[src/rtl/arbiter_rr_n.sv]
// rtl/arbiter_rr_n.sv - N-requester round-robin / fixed-priority arbiter with grant locking and bounded hold
module arbiter_rr_n #(
  parameter int N        = 4,
  parameter int MAX_HOLD = 8,
  localparam int IDW     = $clog2(N)
) (
  input  logic           clk,
  input  logic           rst,
  input  logic [N-1:0]   request,
  input  logic           mode,
  output logic [N-1:0]   grant,
  output logic           grant_valid,
  output logic [IDW-1:0] grant_id
);

  localparam int HW = (MAX_HOLD < 2) ? 1 : $clog2(MAX_HOLD + 1);
  localparam logic [HW-1:0] HOLD_MAX = HW'(MAX_HOLD);

  typedef enum logic {IDLE, BUSY} state_t;

  state_t         state_q, state_d;
  logic [N-1:0]   grant_q, grant_d;
  logic           grant_valid_q, grant_valid_d;
  logic [IDW-1:0] grant_id_q, grant_id_d;
  logic [IDW-1:0] ptr_q, ptr_d;
  logic [HW-1:0]  hold_q, hold_d;

  logic           arb_en;
  logic [N-1:0]   arb_req;
  logic [IDW:0]   arb_res;
  logic [IDW-1:0] arb_win;
  logic           owner_req;
  logic           others_req;

  // Returns {found, winner}; round-robin scans from ptr with wrap, fixed mode scans from index 0.
  function automatic logic [IDW:0] pick(input logic [N-1:0] req, input logic [IDW-1:0] ptr,
                                        input logic fixed);
    logic           found;
    logic [IDW-1:0] win;
    int             idx;
    found = 1'b0;
    win   = '0;
    for (int k = 0; k < N; k++) begin
      idx = fixed ? k : (int'(ptr) + k) % N;
      if (!found && req[idx]) begin
        found = 1'b1;
        win   = IDW'(idx);
      end
    end
    return {found, win};
  endfunction

  // Next-state: decide whether to keep the owner, pre-empt it, or re-arbitrate, then load the winner.
  always_comb begin
    state_d       = state_q;
    grant_d       = grant_q;
    grant_valid_d = grant_valid_q;
    grant_id_d    = grant_id_q;
    ptr_d         = ptr_q;
    hold_d        = hold_q;
    arb_en        = 1'b0;
    arb_req       = request;
    owner_req     = |(request & grant_q);
    others_req    = |(request & ~grant_q);

    case (state_q)
      IDLE: begin
        if (|request) arb_en = 1'b1;
      end
      BUSY: begin
        if (!owner_req) begin
          // Owner released: hand over on this same edge, or fall back to idle.
          arb_en = 1'b1;
        end else if ((MAX_HOLD != 0) && (hold_q == HOLD_MAX)) begin
          if (others_req) begin
            // Hold budget spent with others waiting: exclude the owner from this round.
            arb_en  = 1'b1;
            arb_req = request & ~grant_q;
          end else begin
            hold_d = HW'(1);
          end
        end else if (MAX_HOLD != 0) begin
          hold_d = hold_q + HW'(1);
        end
      end
      default: begin
        state_d = IDLE;
      end
    endcase

    arb_res = pick(arb_req, ptr_q, mode);
    arb_win = arb_res[IDW-1:0];

    if (arb_en) begin
      if (arb_res[IDW]) begin
        state_d       = BUSY;
        grant_valid_d = 1'b1;
        grant_id_d    = arb_win;
        hold_d        = HW'(1);
        ptr_d         = (arb_win == IDW'(N - 1)) ? '0 : arb_win + IDW'(1);
        for (int i = 0; i < N; i++) grant_d[i] = (arb_win == IDW'(i));
      end else begin
        state_d       = IDLE;
        grant_d       = '0;
        grant_valid_d = 1'b0;
        grant_id_d    = '0;
        hold_d        = '0;
      end
    end
  end

  // State and registered outputs; reset drops the grant without waiting for a clock edge.
  always_ff @(posedge clk or negedge rst) begin
    if (!rst) begin
      state_q       <= IDLE;
      grant_q       <= '0;
      grant_valid_q <= 1'b0;
      grant_id_q    <= '0;
      ptr_q         <= '0;
      hold_q        <= '0;
    end else begin
      state_q       <= state_d;
      grant_q       <= grant_d;
      grant_valid_q <= grant_valid_d;
      grant_id_q    <= grant_id_d;
      ptr_q         <= ptr_d;
      hold_q        <= hold_d;
    end
  end

  assign grant       = grant_q;
  assign grant_valid = grant_valid_q;
  assign grant_id    = grant_id_q;

endmodule
[config.mk]
export PLATFORM = asap7
export DESIGN_NAME = arbiter_rr_n
export DESIGN_NICKNAME = d
export VERILOG_FILES = /design/src/rtl/arbiter_rr_n.sv
export SDC_FILE = /design/constraint.sdc
export NUM_CORES = 1
export LEC_CHECK = 0
export ABC_AREA = 1
export BUFFER_PORTS_ARGS = -buffer_cell BUFx2_ASAP7_75t_R
export CAP_MARGIN = 5
export CORE_MARGIN = 1
export CORE_UTILIZATION = 37
export CORNER = TC
export CTS_BUF_LIST = BUFx4_ASAP7_75t_R
export DETAILED_ROUTE_END_ITERATION = 16
export PLACE_DENSITY = 0.7
export SETUP_SLACK_MARGIN = 5.0
export SLEW_MARGIN = 15
export SYNTH_ARGS = -nofsm -noshare
export SYNTH_HDL_FRONTEND = slang
export SYNTH_SLANG_ARGS = --single-unit
[constraint.sdc]
# times in ps, capacitances in fF
create_clock -name clk -period 330 [get_ports clk]
set_input_delay 16.5 -clock clk [delete_from_list [all_inputs] [get_ports clk]]
set_output_delay 16.5 -clock clk [all_outputs]
set_load 0.5 [all_outputs]
==> impl_results.md, run 1 <==
- Iteration-0 DRC Markers: 24
- Top post-synthesis cells by area: DFFASRHQNx1 (24%), OAI21x1 (9.6%), NAND2x1 (8.5%), AOI21x1 (6.2%), NAND2x2 (5.6%)
- Final worst-path cycle share: 107.1%
- Share of the synthesized area in the top cell type: 23.85%
- HPWL after DPL: 330.6 um
- Via count: 1,605
- DRC Markers: 0
- F_max: 2.829 GHz
- Number of library cell types mapped by synthesis: 31
- Flops & latches, synth: 13
- Global placement routability congestion: 0.5649
- Worst flop-to-flop path endpoint: ptr_q[1]
- Routed WL: 403 um
- Endpoints failing setup: 10
- Clock transition at the registers of the reported paths: 18 ps
- Seq/Total Area, Yosys: 23.85%
- Die X: 9.472 um
- GRT Total Usage: 5.952%
- Inst Count DP: 272
- Cell area power density: 17,320 nW/um^2
- CTS max path bufs: 2
- Fraction of layout cells with a size suffix above 1: 46.58%
- Class of the worst hold path: input port to async pin
- Die area: 89.72 sq um
- Root buf cell: BUFx4
- Filler instances: 271
- Vias per cell: 5.573
- Worst slew pin tran: 59.59 ps
- Crit path kind: flop to flop
- Worst-case reg-to-reg path depth: 13
- Slew headroom: 81.38%
- Static Leakage: 22.81 nW
- First-pass GRT wire length: 684 um
- Worst path required time: 362 ps
- Failing checks: negative setup slack
- Core Region: 53.93 sq um
- Avg Cell Area, Syn: 0.1299 sq um
- Grt ovf: 0
- Final hold vios: 0
- Core Util, Final: 52.61%
- Final-report max-slew violation count: 0
- Ports: 14
- Synth Warn #: 1
- Diodes inserted: 0
- Layout Cells excl Fill: 288
- Area grow syn2layout: 37.33%
- Initial Util: 38.31%
- Most frequent cells in the layout: BUFx3 (45), NAND2x1 (18), OAI21x1 (17), BUFx2 (16), INVx1 (14)
- Clock sinks: 13
- Largest net degree at the start of global routing: 14
- Max-cap viol count: 0
- Clock Skew: 2.323 ps
- CTS tree: built
- Mapped Area: 20.66 sq um
- Status: finished, violations left
- Synth Instances: 159
- Die Span Y: 9.472 um
- Post-route ant nets: 0
- Avg WL per Cell: 1.399 um
- First-pass detailed-route iteration total: 3
- Reg2reg setup slack: -23 ps
- Peak VDD IR: 0.003398 V
- Setup crit end kind: flop
- Largest area contributor in the netlist: DFFASRHQNx1
- Worst setup slack after layout: -23.48 ps
- CP startpoint kind: flop
- Post-layout net count: 242
- Commonest non-fill, non-tap cell in the layout: BUFx3
- Worst Path Arrival: 385 ps
- Critical Path Source: hold_q[2]
- Worst-path maximum fanout: 4
- Critical path endpoint: ptr_q[1]
- Site Rows: 27
- Skew-Pair Late Insertion Delay: 49 ps
- CTS Buf Count: 3
- RSZ-0062 raised after global routing: yes
- Htree depth: 1
- Number of port buffers: 13
- Worst reg2reg startpoint: hold_q[2]
- Vias in the first global route: 1,490
- Period minus WS final: 353.5 ps
==> how the worst min path moves through the flow <==
stage	endpoint
6_report	hold_q[3]
5_1_grt	hold_q[3]
4_1_cts	hold_q[3]
3_5_place_dp	hold_q[3]
3_3_place_gp	hold_q[3]
2_1_floorplan	grant[0]
==> final cells by class <==
cell class	instances	area, sq um	share of cell area, %
well taps	54	1.575	5.550
inverters	24	1.254	4.419
tie cells	13	0.5686	2.004
repair buffers	67	5.978	21.07
flip-flops and latches	13	4.928	17.37
multi-input cells	113	13.66	48.15
clock buffers	4	0.4082	1.439
==> power breakdown <==
part           internal, mW  leakage [nW]  switching (mW)
registers            0.0688          2.18          0.0173
logic                 0.173          20.2           0.195
clock network        0.0217         0.477          0.0157
==> sequential cells by signal (all words and copies together), names as in the netlist <==
| name | count |
|---|---|
| grant | 4 |
| hold_q | 4 |
| ptr_q | 2 |
| grant_id | 2 |
| grant_valid | 1 |
==> cell families after synthesis <==
group,count (synthesis),share of synthesized area [%]
other,1,0.2117
buffers and inverters,32,10.44
and+or+nand+nor,67,38.60
AOI/OAI and AO/OA,44,25.34
DFF,13,23.85
xor gates and xnor gates,2,1.553
==> per-stage QoR <==
stage               TNS, ps  power [mW]  setup slack (ps)  hold WS, ps  instance area [sq um]
finish               -136.3      0.4915            -23.48        13.31                  28.37
global route         -275.9      0.5109            -36.77        14.64                  28.37
CTS                  -118.9      0.4830            -21.67        14.57                  28.05
detailed placement   -237.2      0.4236            -30.84        23.70                  26.70
global placement     -237.8      0.4225            -31.32        23.18                  26.70
floorplan            -100.4      0.3260            -20.79       -4.663                  21.27
==> layer usage <==
metal  up-vias  GRT usage, %  routed length [um]
M1         649             -                   -
M2         882         14.19                 162
M3          58         11.88                 204
M4          16         1.156                  26
M5           0         1.547                  10
M6           0             0                   0
M7           -             0                   0
==> Yosys cell counts <==
cell type	number
NAND3x2	2
INVx3	2
NOR2x2	5
NOR3x1	3
BUFx4f	3
OAI22x1	4
OAI21x1	17
DFFASRHQNx1	13
INVx2	7
TIEHIx1	1
NAND3x1	6
OR5x1	1
NOR3x2	1
AO21x2	1
AND2x2	2
INVx1	15
NOR2x1	13
OR2x2	1
XOR2x2	2
OA21x2	2
AOI21x1	11
AND2x4	1
BUFx3	1
NAND2x2	8
NAND2x1	20
OR3x1	2
AOI22x1	5
AND3x1	2
BUFx6f	3
AO21x1	4
BUFx2	1
==> critical path, stage by stage (launching register included) <==
cell and delay (ps):
DFFASRHQNx1 75, NAND2x2 28, NOR3x2 26, NAND2x2 19, OAI21x1 18, OAI21x1 25, NOR2x1 22, NOR2x1 16
NAND2x1 17, OAI21x1 24, NOR2x2 21, INVx3 16, NOR2x2 15, NOR2x2 10
==> repair_timing <==
item	in CTS	in global routing
gates resized for setup	5	2
setup endpoints to repair	12	12
hold endpoints to repair	13	0
hold buffers	3	0
setup buffers	6	3
pin swaps	14	8
No activity file was read; power rests on OpenSTA's default activity.
==> run 2, diff against run 1 <==
--- a/config.mk
+++ b/config.mk
@@ -5,15 +5,14 @@
 export SDC_FILE = /design/constraint.sdc
 export NUM_CORES = 1
 export LEC_CHECK = 0
-export ABC_AREA = 1
 export BUFFER_PORTS_ARGS = -buffer_cell BUFx2_ASAP7_75t_R
 export CAP_MARGIN = 5
 export CORE_MARGIN = 1
-export CORE_UTILIZATION = 37
+export CORE_UTILIZATION = 35
 export CORNER = TC
 export CTS_BUF_LIST = BUFx4_ASAP7_75t_R
 export DETAILED_ROUTE_END_ITERATION = 16
-export PLACE_DENSITY = 0.7
+export PLACE_DENSITY = 0.68
 export SETUP_SLACK_MARGIN = 5.0
 export SLEW_MARGIN = 15
 export SYNTH_ARGS = -nofsm -noshare
==> impl_results.md, run 2 <==
- Cell area power density: 17,150 nW/um^2 (-0.99%)
- Sw Pwr: 0.1473 mW (-35%)
- Routed WL: 318 um (-21%)
- Max-cap viol count: 0 (unchanged)
- Peak VDD IR: 0.002291 V (-33%)
- Static Leakage: 15.05 nW (-34%)
- Critical path endpoint: grant[3]
- Largest net degree at the start of global routing: 14 (unchanged)
- Area grow syn2layout: 34.19%
- Share of the synthesized area in the top cell type: 31.24% (+7.4 points)
- Grt ovf: 0 (unchanged)
- Top layer in use: M5
- Ports: 14 (unchanged)
- CTS max path bufs: 2 (unchanged)
- Global placement routability congestion: 0.4932 (-13%)
- Worst flop-to-flop path endpoint: grant[3]
- Status: finished, violations left
- WL M3: 172 um (-16%)
- Final-report max-slew violation count: 0 (unchanged)
- Initial Util: 36.65% (-1.7 points)
- Reg power frac: 21.9% (+4.4 points)
- First-pass detailed-route iteration total: 2 (-1)
- Most frequent cells in the layout: BUFx3 (23), BUFx2 (16), INVx1 (15), DFFASRHQNx1 (13), TIEHIx1 (13)
- Root buf cell: BUFx4
- Clock transition at the registers of the reported paths: 18 ps (about the same)
- Post-layout net count: 176 (-27%)
- Setup crit end kind: flop
- Seq/Total Area, Yosys: 31.24% (+7.4 points)
- Logic pwr share: 68.0% (-6.9 points)
- Top-count cell post-synth: INVx1
- Routed length on M4: 26 um (unchanged)
- Die area: 75.92 sq um (-15%)
- Endpoints failing setup: 8 (-2)
- Largest area contributor in the netlist: DFFASRHQNx1
- Final Hold Slack: 13.92 ps (+0.6085 ps)
- M2 Wirelength: 112 um (-31%)
- Site Rows: 24 (-11%)
- Sw Share: 40.58% (-5.7 points)
- Vias per cell: 6.153 (+10%)
- Final worst-path cycle share: 106.3% (-0.86 points)
- Worst Path Arrival: 382 ps (-3 ps)
- Crit path kind: flop to flop
- Slew headroom: 76.85% (-4.5 points)
- Failing checks: negative setup slack
- Die X: 8.713 um (-8.0%)
- Commonest non-fill, non-tap cell in the layout: BUFx3
- Mapped Area: 15.78 sq um (-24%)
- CTS Buf Count: 3 (unchanged)
- Worst slew pin tran: 74.07 ps (+14.48 ps)
- Core Region: 43.04 sq um (-20%)
- Post-route ant nets: 0 (unchanged)
- Worst reg2reg startpoint: hold_q[1]
- Commonest cells in the netlist: INVx1 (15), DFFASRHQNx1 (13), OA21x2 (8)
- Htree depth: 1 (unchanged)
- CP startpoint kind: flop
- Critical Path Source: hold_q[1]
- Flops & latches, synth: 13 (unchanged)
- Final hold vios: 0 (unchanged)
- Iteration-0 DRC Markers: 26 (+8.3%)
- Core Util, Final: 49.19% (-3.4 points)
- Class of the worst hold path: input port to async pin
- Avg Cell Area, Syn: 0.1360 sq um (+4.7%)
- Fraction of layout cells with a size suffix above 1: 45.24% (-1.3 points)
- Internal Power: 0.2157 mW (-18%)
- RSZ-0062 raised after global routing: yes
- Ys async rst share: 100.0% (unchanged)
- GRT Total Usage: 5.410% (-0.54 points)
- Skew-Pair Late Insertion Delay: 49 ps (about the same)
- Worst-case reg-to-reg path depth: 8 (-5)
- Synth Warn #: 1 (unchanged)
- DRC Markers: 0 (unchanged)
- Number of port buffers: 13 (unchanged)
- Worst setup slack after layout: -20.65 ps (+2.827 ps)
- Die Span Y: 8.713 um (-8.0%)
- First-pass GRT wire length: 545 um (-20%)
- CTS tree: built
- Clock network fraction of total power: 10.1% (+2.5 points)
- Clock sinks: 13 (unchanged)
- Clock Skew: 2.496 ps (+0.1736 ps)
- Worst-path maximum fanout: 4 (unchanged)
- Number of library cell types mapped by synthesis: 35 (+13%)
- Avg WL per Cell: 1.472 um (+5.2%)
- Post-synth top flop: DFFASRHQNx1
- Worst path required time: 361 ps (about the same)
- HPWL after DPL: 279.4 um (-15%)
- Via count: 1,329 (-17%)
- Synth Instances: 116 (-27%)
- Period minus WS final: 350.6 ps (-2.827 ps)
- F_max: 2.852 GHz (+0.81%)
- Diodes inserted: 0 (unchanged)
- Top post-synthesis cells by area: DFFASRHQNx1 (31%), OA21x2 (5.2%), OAI21x1 (4.4%), INVx1 (4.2%), OA31x2 (4.2%)
- Vias in the first global route: 1,258 (-16%)
- Reg2reg setup slack: -21 ps (+3 ps)
## run 2: final cells by class
cell class / instances / area [sq um]
tie cells: 13 / 0.5686
well taps: 48 / 1.400
multi-input cells: 82 / 9.739
flip-flops and latches: 13 / 4.928
clock buffers: 4 / 0.4082
repair buffers: 41 / 3.470
inverters: 15 / 0.6561
fillers: 230 / 21.87
## run 2: how the worst min path moves through the flow
stage | from | to | slack (ps)
6_report | rst | hold_q[0] | 14
5_1_grt | rst | hold_q[2] | 15
4_1_cts | rst | hold_q[2] | 15
3_5_place_dp | rst | hold_q[2] | 23
3_3_place_gp | rst | hold_q[0] | 23
2_1_floorplan | rst | grant[0] | -5
## run 2: power by group through the flow
| stage | logic, mW | clock network, mW | registers [mW] |
|---|---|---|---|
| floorplan | 0.169 | 0 | 0.0834 |
| global placement | 0.231 | 0 | 0.0805 |
| detailed placement | 0.235 | 0 | 0.0808 |
| CTS | 0.244 | 0.0367 | 0.0797 |
| global route | 0.258 | 0.0388 | 0.0804 |
| finish | 0.247 | 0.0367 | 0.0796 |
## run 2: layer usage
layer,track usage [%],vias up
M1,-,515
M2,10.80,738
M3,12.02,66
M4,1.823,10
M5,1.347,0
M6,0,0
M7,0,-
## run 2: cell families after synthesis
kind of cell | count (synthesis) | share of synthesized area (%)
AOI/OAI and AO/OA | 45 | 37.62
xor gates and xnor gates | 2 | 2.033
buffers and inverters | 20 | 6.932
DFF | 13 | 31.24
other | 1 | 0.2773
and+or+nand+nor | 35 | 21.90
## run 2: metrics by stage
stage | setup TNS (ps) | instance area, sq um | setup WS [ps] | std cells | total power [mW]
3_3_place_gp | -102.5 | 20.21 | -19.04 | 206 | 0.3116
4_1_cts | -124.6 | 21.11 | -18.76 | 216 | 0.3604
6_report | -134.1 | 21.17 | -20.65 | 216 | 0.3631
2_1_floorplan | -75.40 | 16.32 | -19.39 | 128 | 0.2523
3_5_place_dp | -144.2 | 20.21 | -22.19 | 206 | 0.3162
5_1_grt | -201.1 | 21.17 | -29.96 | 216 | 0.3773
## run 2: critical path, stage by stage, from the launching register on
cell and delay (ps):
DFFASRHQNx1 69, NAND2x2 14, OR5x1 53, OA211x2 43
OA21x2 27, OR4x1 36, AO32x2 45, NOR2x2 18
AO22x2 25
## run 2: repair_timing
action,4_1_cts,5_1_grt
endpoints found under the hold margin,13,0
gates resized for setup,1,1
setup buffers,3,0
hold buffers,3,0
endpoints found under the setup margin,8,8
pin swaps,12,5
==> run 3, diff against run 2 <==
--- a/config.mk
+++ b/config.mk
@@ -7,12 +7,13 @@
 export LEC_CHECK = 0
 export BUFFER_PORTS_ARGS = -buffer_cell BUFx2_ASAP7_75t_R
 export CAP_MARGIN = 5
+export CORE_ASPECT_RATIO = 1.75
 export CORE_MARGIN = 1
 export CORE_UTILIZATION = 35
 export CORNER = TC
 export CTS_BUF_LIST = BUFx4_ASAP7_75t_R
 export DETAILED_ROUTE_END_ITERATION = 16
-export PLACE_DENSITY = 0.68
+export PLACE_DENSITY = 0.66
 export SETUP_SLACK_MARGIN = 5.0
 export SLEW_MARGIN = 15
 export SYNTH_ARGS = -nofsm -noshare
==> constraint.sdc (replaced) <==
# times in ps, capacitances in fF
create_clock -name clk -period 430 [get_ports clk]
set_input_delay 21.5 -clock clk [delete_from_list [all_inputs] [get_ports clk]]
set_output_delay 21.5 -clock clk [all_outputs]
set_load 0.5 [all_outputs]
==> impl_results.md, run 3 (synthesis results as in run 2) <==
- Status: finished, final reports clean
- Largest net degree at the start of global routing: 14 (unchanged)
- F_max: 2.613 GHz (-8.4%)
- Core Region: 43.39 sq um (+0.81%)
- GR peak layer: M3
- Crit-path slowest cell: DFFASRHQNx1
- Worst reg2reg startpoint: grant[1]
- Grt ovf: 0 (unchanged)
- Worst-path maximum fanout: 6 (+2)
- Crit path kind: flop to flop
- Placed inst area: 18.85 sq um (-6.7%)
- Global routing usage on M4: 1.141% (-0.68 points)
- Static Leakage: 11.63 nW (-23%)
- Core Util, Final: 44.72% (-4.5 points)
- Htree depth: 1 (unchanged)
- Initial Util: 36.36% (-0.30 points)
- Endpoints failing setup: 0 (-8)
- CTS Buf Count: 3 (unchanged)
- Class of the worst hold path: input port to async pin
- Vias per cell: 5.938 (-3.5%)
- Fin Setup TNS: 0 ps (+134.1 ps)
- Tot Pwr: 0.2428 mW (-33%)
- Worst-case reg-to-reg path depth: 8 (unchanged)
- M3 usage in global routing: 12.13% (+0.11 points)
- Diodes inserted: 0 (unchanged)
- Inst Count DP: 202 (-1.9%)
- Final-report max-slew violation count: 0 (unchanged)
- First-pass detailed-route iteration total: 2 (unchanged)
- CTS tree: built
- Post-CTS Setup Inserts: 0 (-3)
- Reg2reg setup slack: 47 ps (+68 ps)
- Worst Path Arrival: 416 ps (+34 ps)
- Cells along the critical path: AO22x1 -> AOI221x1 -> OA31x2 -> NOR2x1 -> OR4x1 -> AO32x2 -> NOR2x2 -> AO22x2
- Clock transition at the registers of the reported paths: 17 ps (about the same)
- CP startpoint kind: flop
- Site Rows: 32 (+33%)
- Via count: 1,235 (-7.1%)
- Root buf cell: BUFx4
- Avg WL per Cell: 1.500 um (+1.9%)
- Period minus WS final: 382.7 ps (+32.06 ps)
- Area grow syn2layout: 23.01%
- Global placement routability congestion: 0.5035 (+2.1%)
- Final instance area: 19.41 sq um (-8.3%)
- Die Span Y: 10.88 um (+25%)
- Clock sinks: 13 (unchanged)
- Final worst-path cycle share: 89.00% (-17 points)
- HPWL after DPL: 264.3 um (-5.4%)
- Die area: 76.98 sq um (+1.4%)
- M2 Use GR: 9.387% (-1.4 points)
- Final hold vios: 0 (unchanged)
- Worst setup slack after layout: 47.29 ps (+67.94 ps)
- Fraction of layout cells with a size suffix above 1: 34.72% (-11 points)
- Post-route ant nets: 0 (unchanged)
- Ports: 14 (unchanged)
- Max-cap viol count: 0 (unchanged)
- Routed WL: 312 um (-1.9%)
- Worst slew pin tran: 86.80 ps (+12.72 ps)
- GRT Total Usage: 5.132% (-0.28 points)
- Layout Cells excl Fill: 208 (-3.7%)
- Peak VDD IR: 0.002883 V (+26%)
- Most frequent cells in the layout: INVx1 (15), BUFx2 (15), DFFASRHQNx1 (13), TIEHIx1 (13), OA21x2 (8)
- Clock Skew: 2.115 ps (-0.3809 ps)
- CTS max path bufs: 2 (unchanged)
- Worst flop-to-flop path endpoint: grant[3]
- Setup crit end kind: flop
- Vias in the first global route: 1,159 (-7.9%)
- Die X: 7.075 um (-19%)
- Number of port buffers: 13 (unchanged)
- Cell area power density: 12,510 nW/um^2 (-27%)
- Worst path max stage delay: 77 ps (+8 ps)
- Final Hold Slack: 4.940 ps (-8.981 ps)
- DRC Markers: 0 (unchanged)
- Post-layout net count: 152 (-14%)
- Pre-CTS setup slack: 51.83 ps (+74.02 ps)
- First-pass GRT wire length: 519 um (-4.8%)
- RSZ-0062 raised after global routing: no
- Worst path required time: 463 ps (+102 ps)
- Iteration-0 DRC Markers: 24 (-7.7%)
- Skew-Pair Late Insertion Delay: 49 ps (about the same)
- Slew headroom: 72.88% (-4.0 points)
==> run 3: cell types whose count changed in the layout (fill, tap and decap cells not counted) <==
| cell | previous run | this run |
|---|---|---|
| BUFx2 | 16 | 15 |
| AO22x2 | 2 | 1 |
| BUFx3 | 23 | 2 |
| AND3x2 | 1 | 0 |
| AO22x1 | 2 | 3 |
| AND3x1 | 1 | 2 |
| BUFx6f | 2 | 0 |
==> run 3: worst max-delay path: cells and delay by family, from the launching register on <==
family           cells  cell delay (ps)
AND/OR/NAND/NOR      3               75
AO/OA/AOI/OAI        5              213
flip-flops           1               77
==> run 3: timing repair <==
item,4_1_cts,5_1_grt
hold buffers,2,0
gates resized for setup,0,0
endpoints found under the hold margin,13,0
==> run 3: layer usage <==
metal / part of all wire (%) / routed length [um] / up-vias
M3: 58 / 181 / 54
M2: 33 / 103 / 703
M4: 5.8 / 18 / 11
M6: 0 / 0 / 0
M1: - / - / 467
M5: 2.6 / 8 / 0
M7: 0 / 0 / -
==> run 3: worst max path at each step <==
stage	start	endpoint	slack (ps)	cells after the start
CTS	grant[1]	grant[3]	50	8
global route	grant[1]	grant[3]	40	8
finish	grant[1]	grant[3]	47	8
detailed placement	grant[1]	grant[3]	52	8
floorplan	hold_q[1]	grant[3]	73	8
global placement	grant[1]	grant[3]	57	8
==> run 3: cell type report <==
class	instances	area, sq um
Clock buffer	4	0.4082
Fill cell	227	23.98
Inverter	15	0.6561
Multi-Input combinational cell	82	9.710
Sequential cell	13	4.928
Tap cell	64	1.866
Tie cell	13	0.5686
Timing Repair Buffer	17	1.268
==> run 3: report_power, final <==
part | total [mW] | leakage, nW | switching [mW] | internal (mW)
Combinational | 0.146 | 8.95 | 0.0775 | 0.0680
Sequential | 0.0693 | 2.20 | 0.0170 | 0.0523
Clock | 0.0279 | 0.477 | 0.0113 | 0.0166
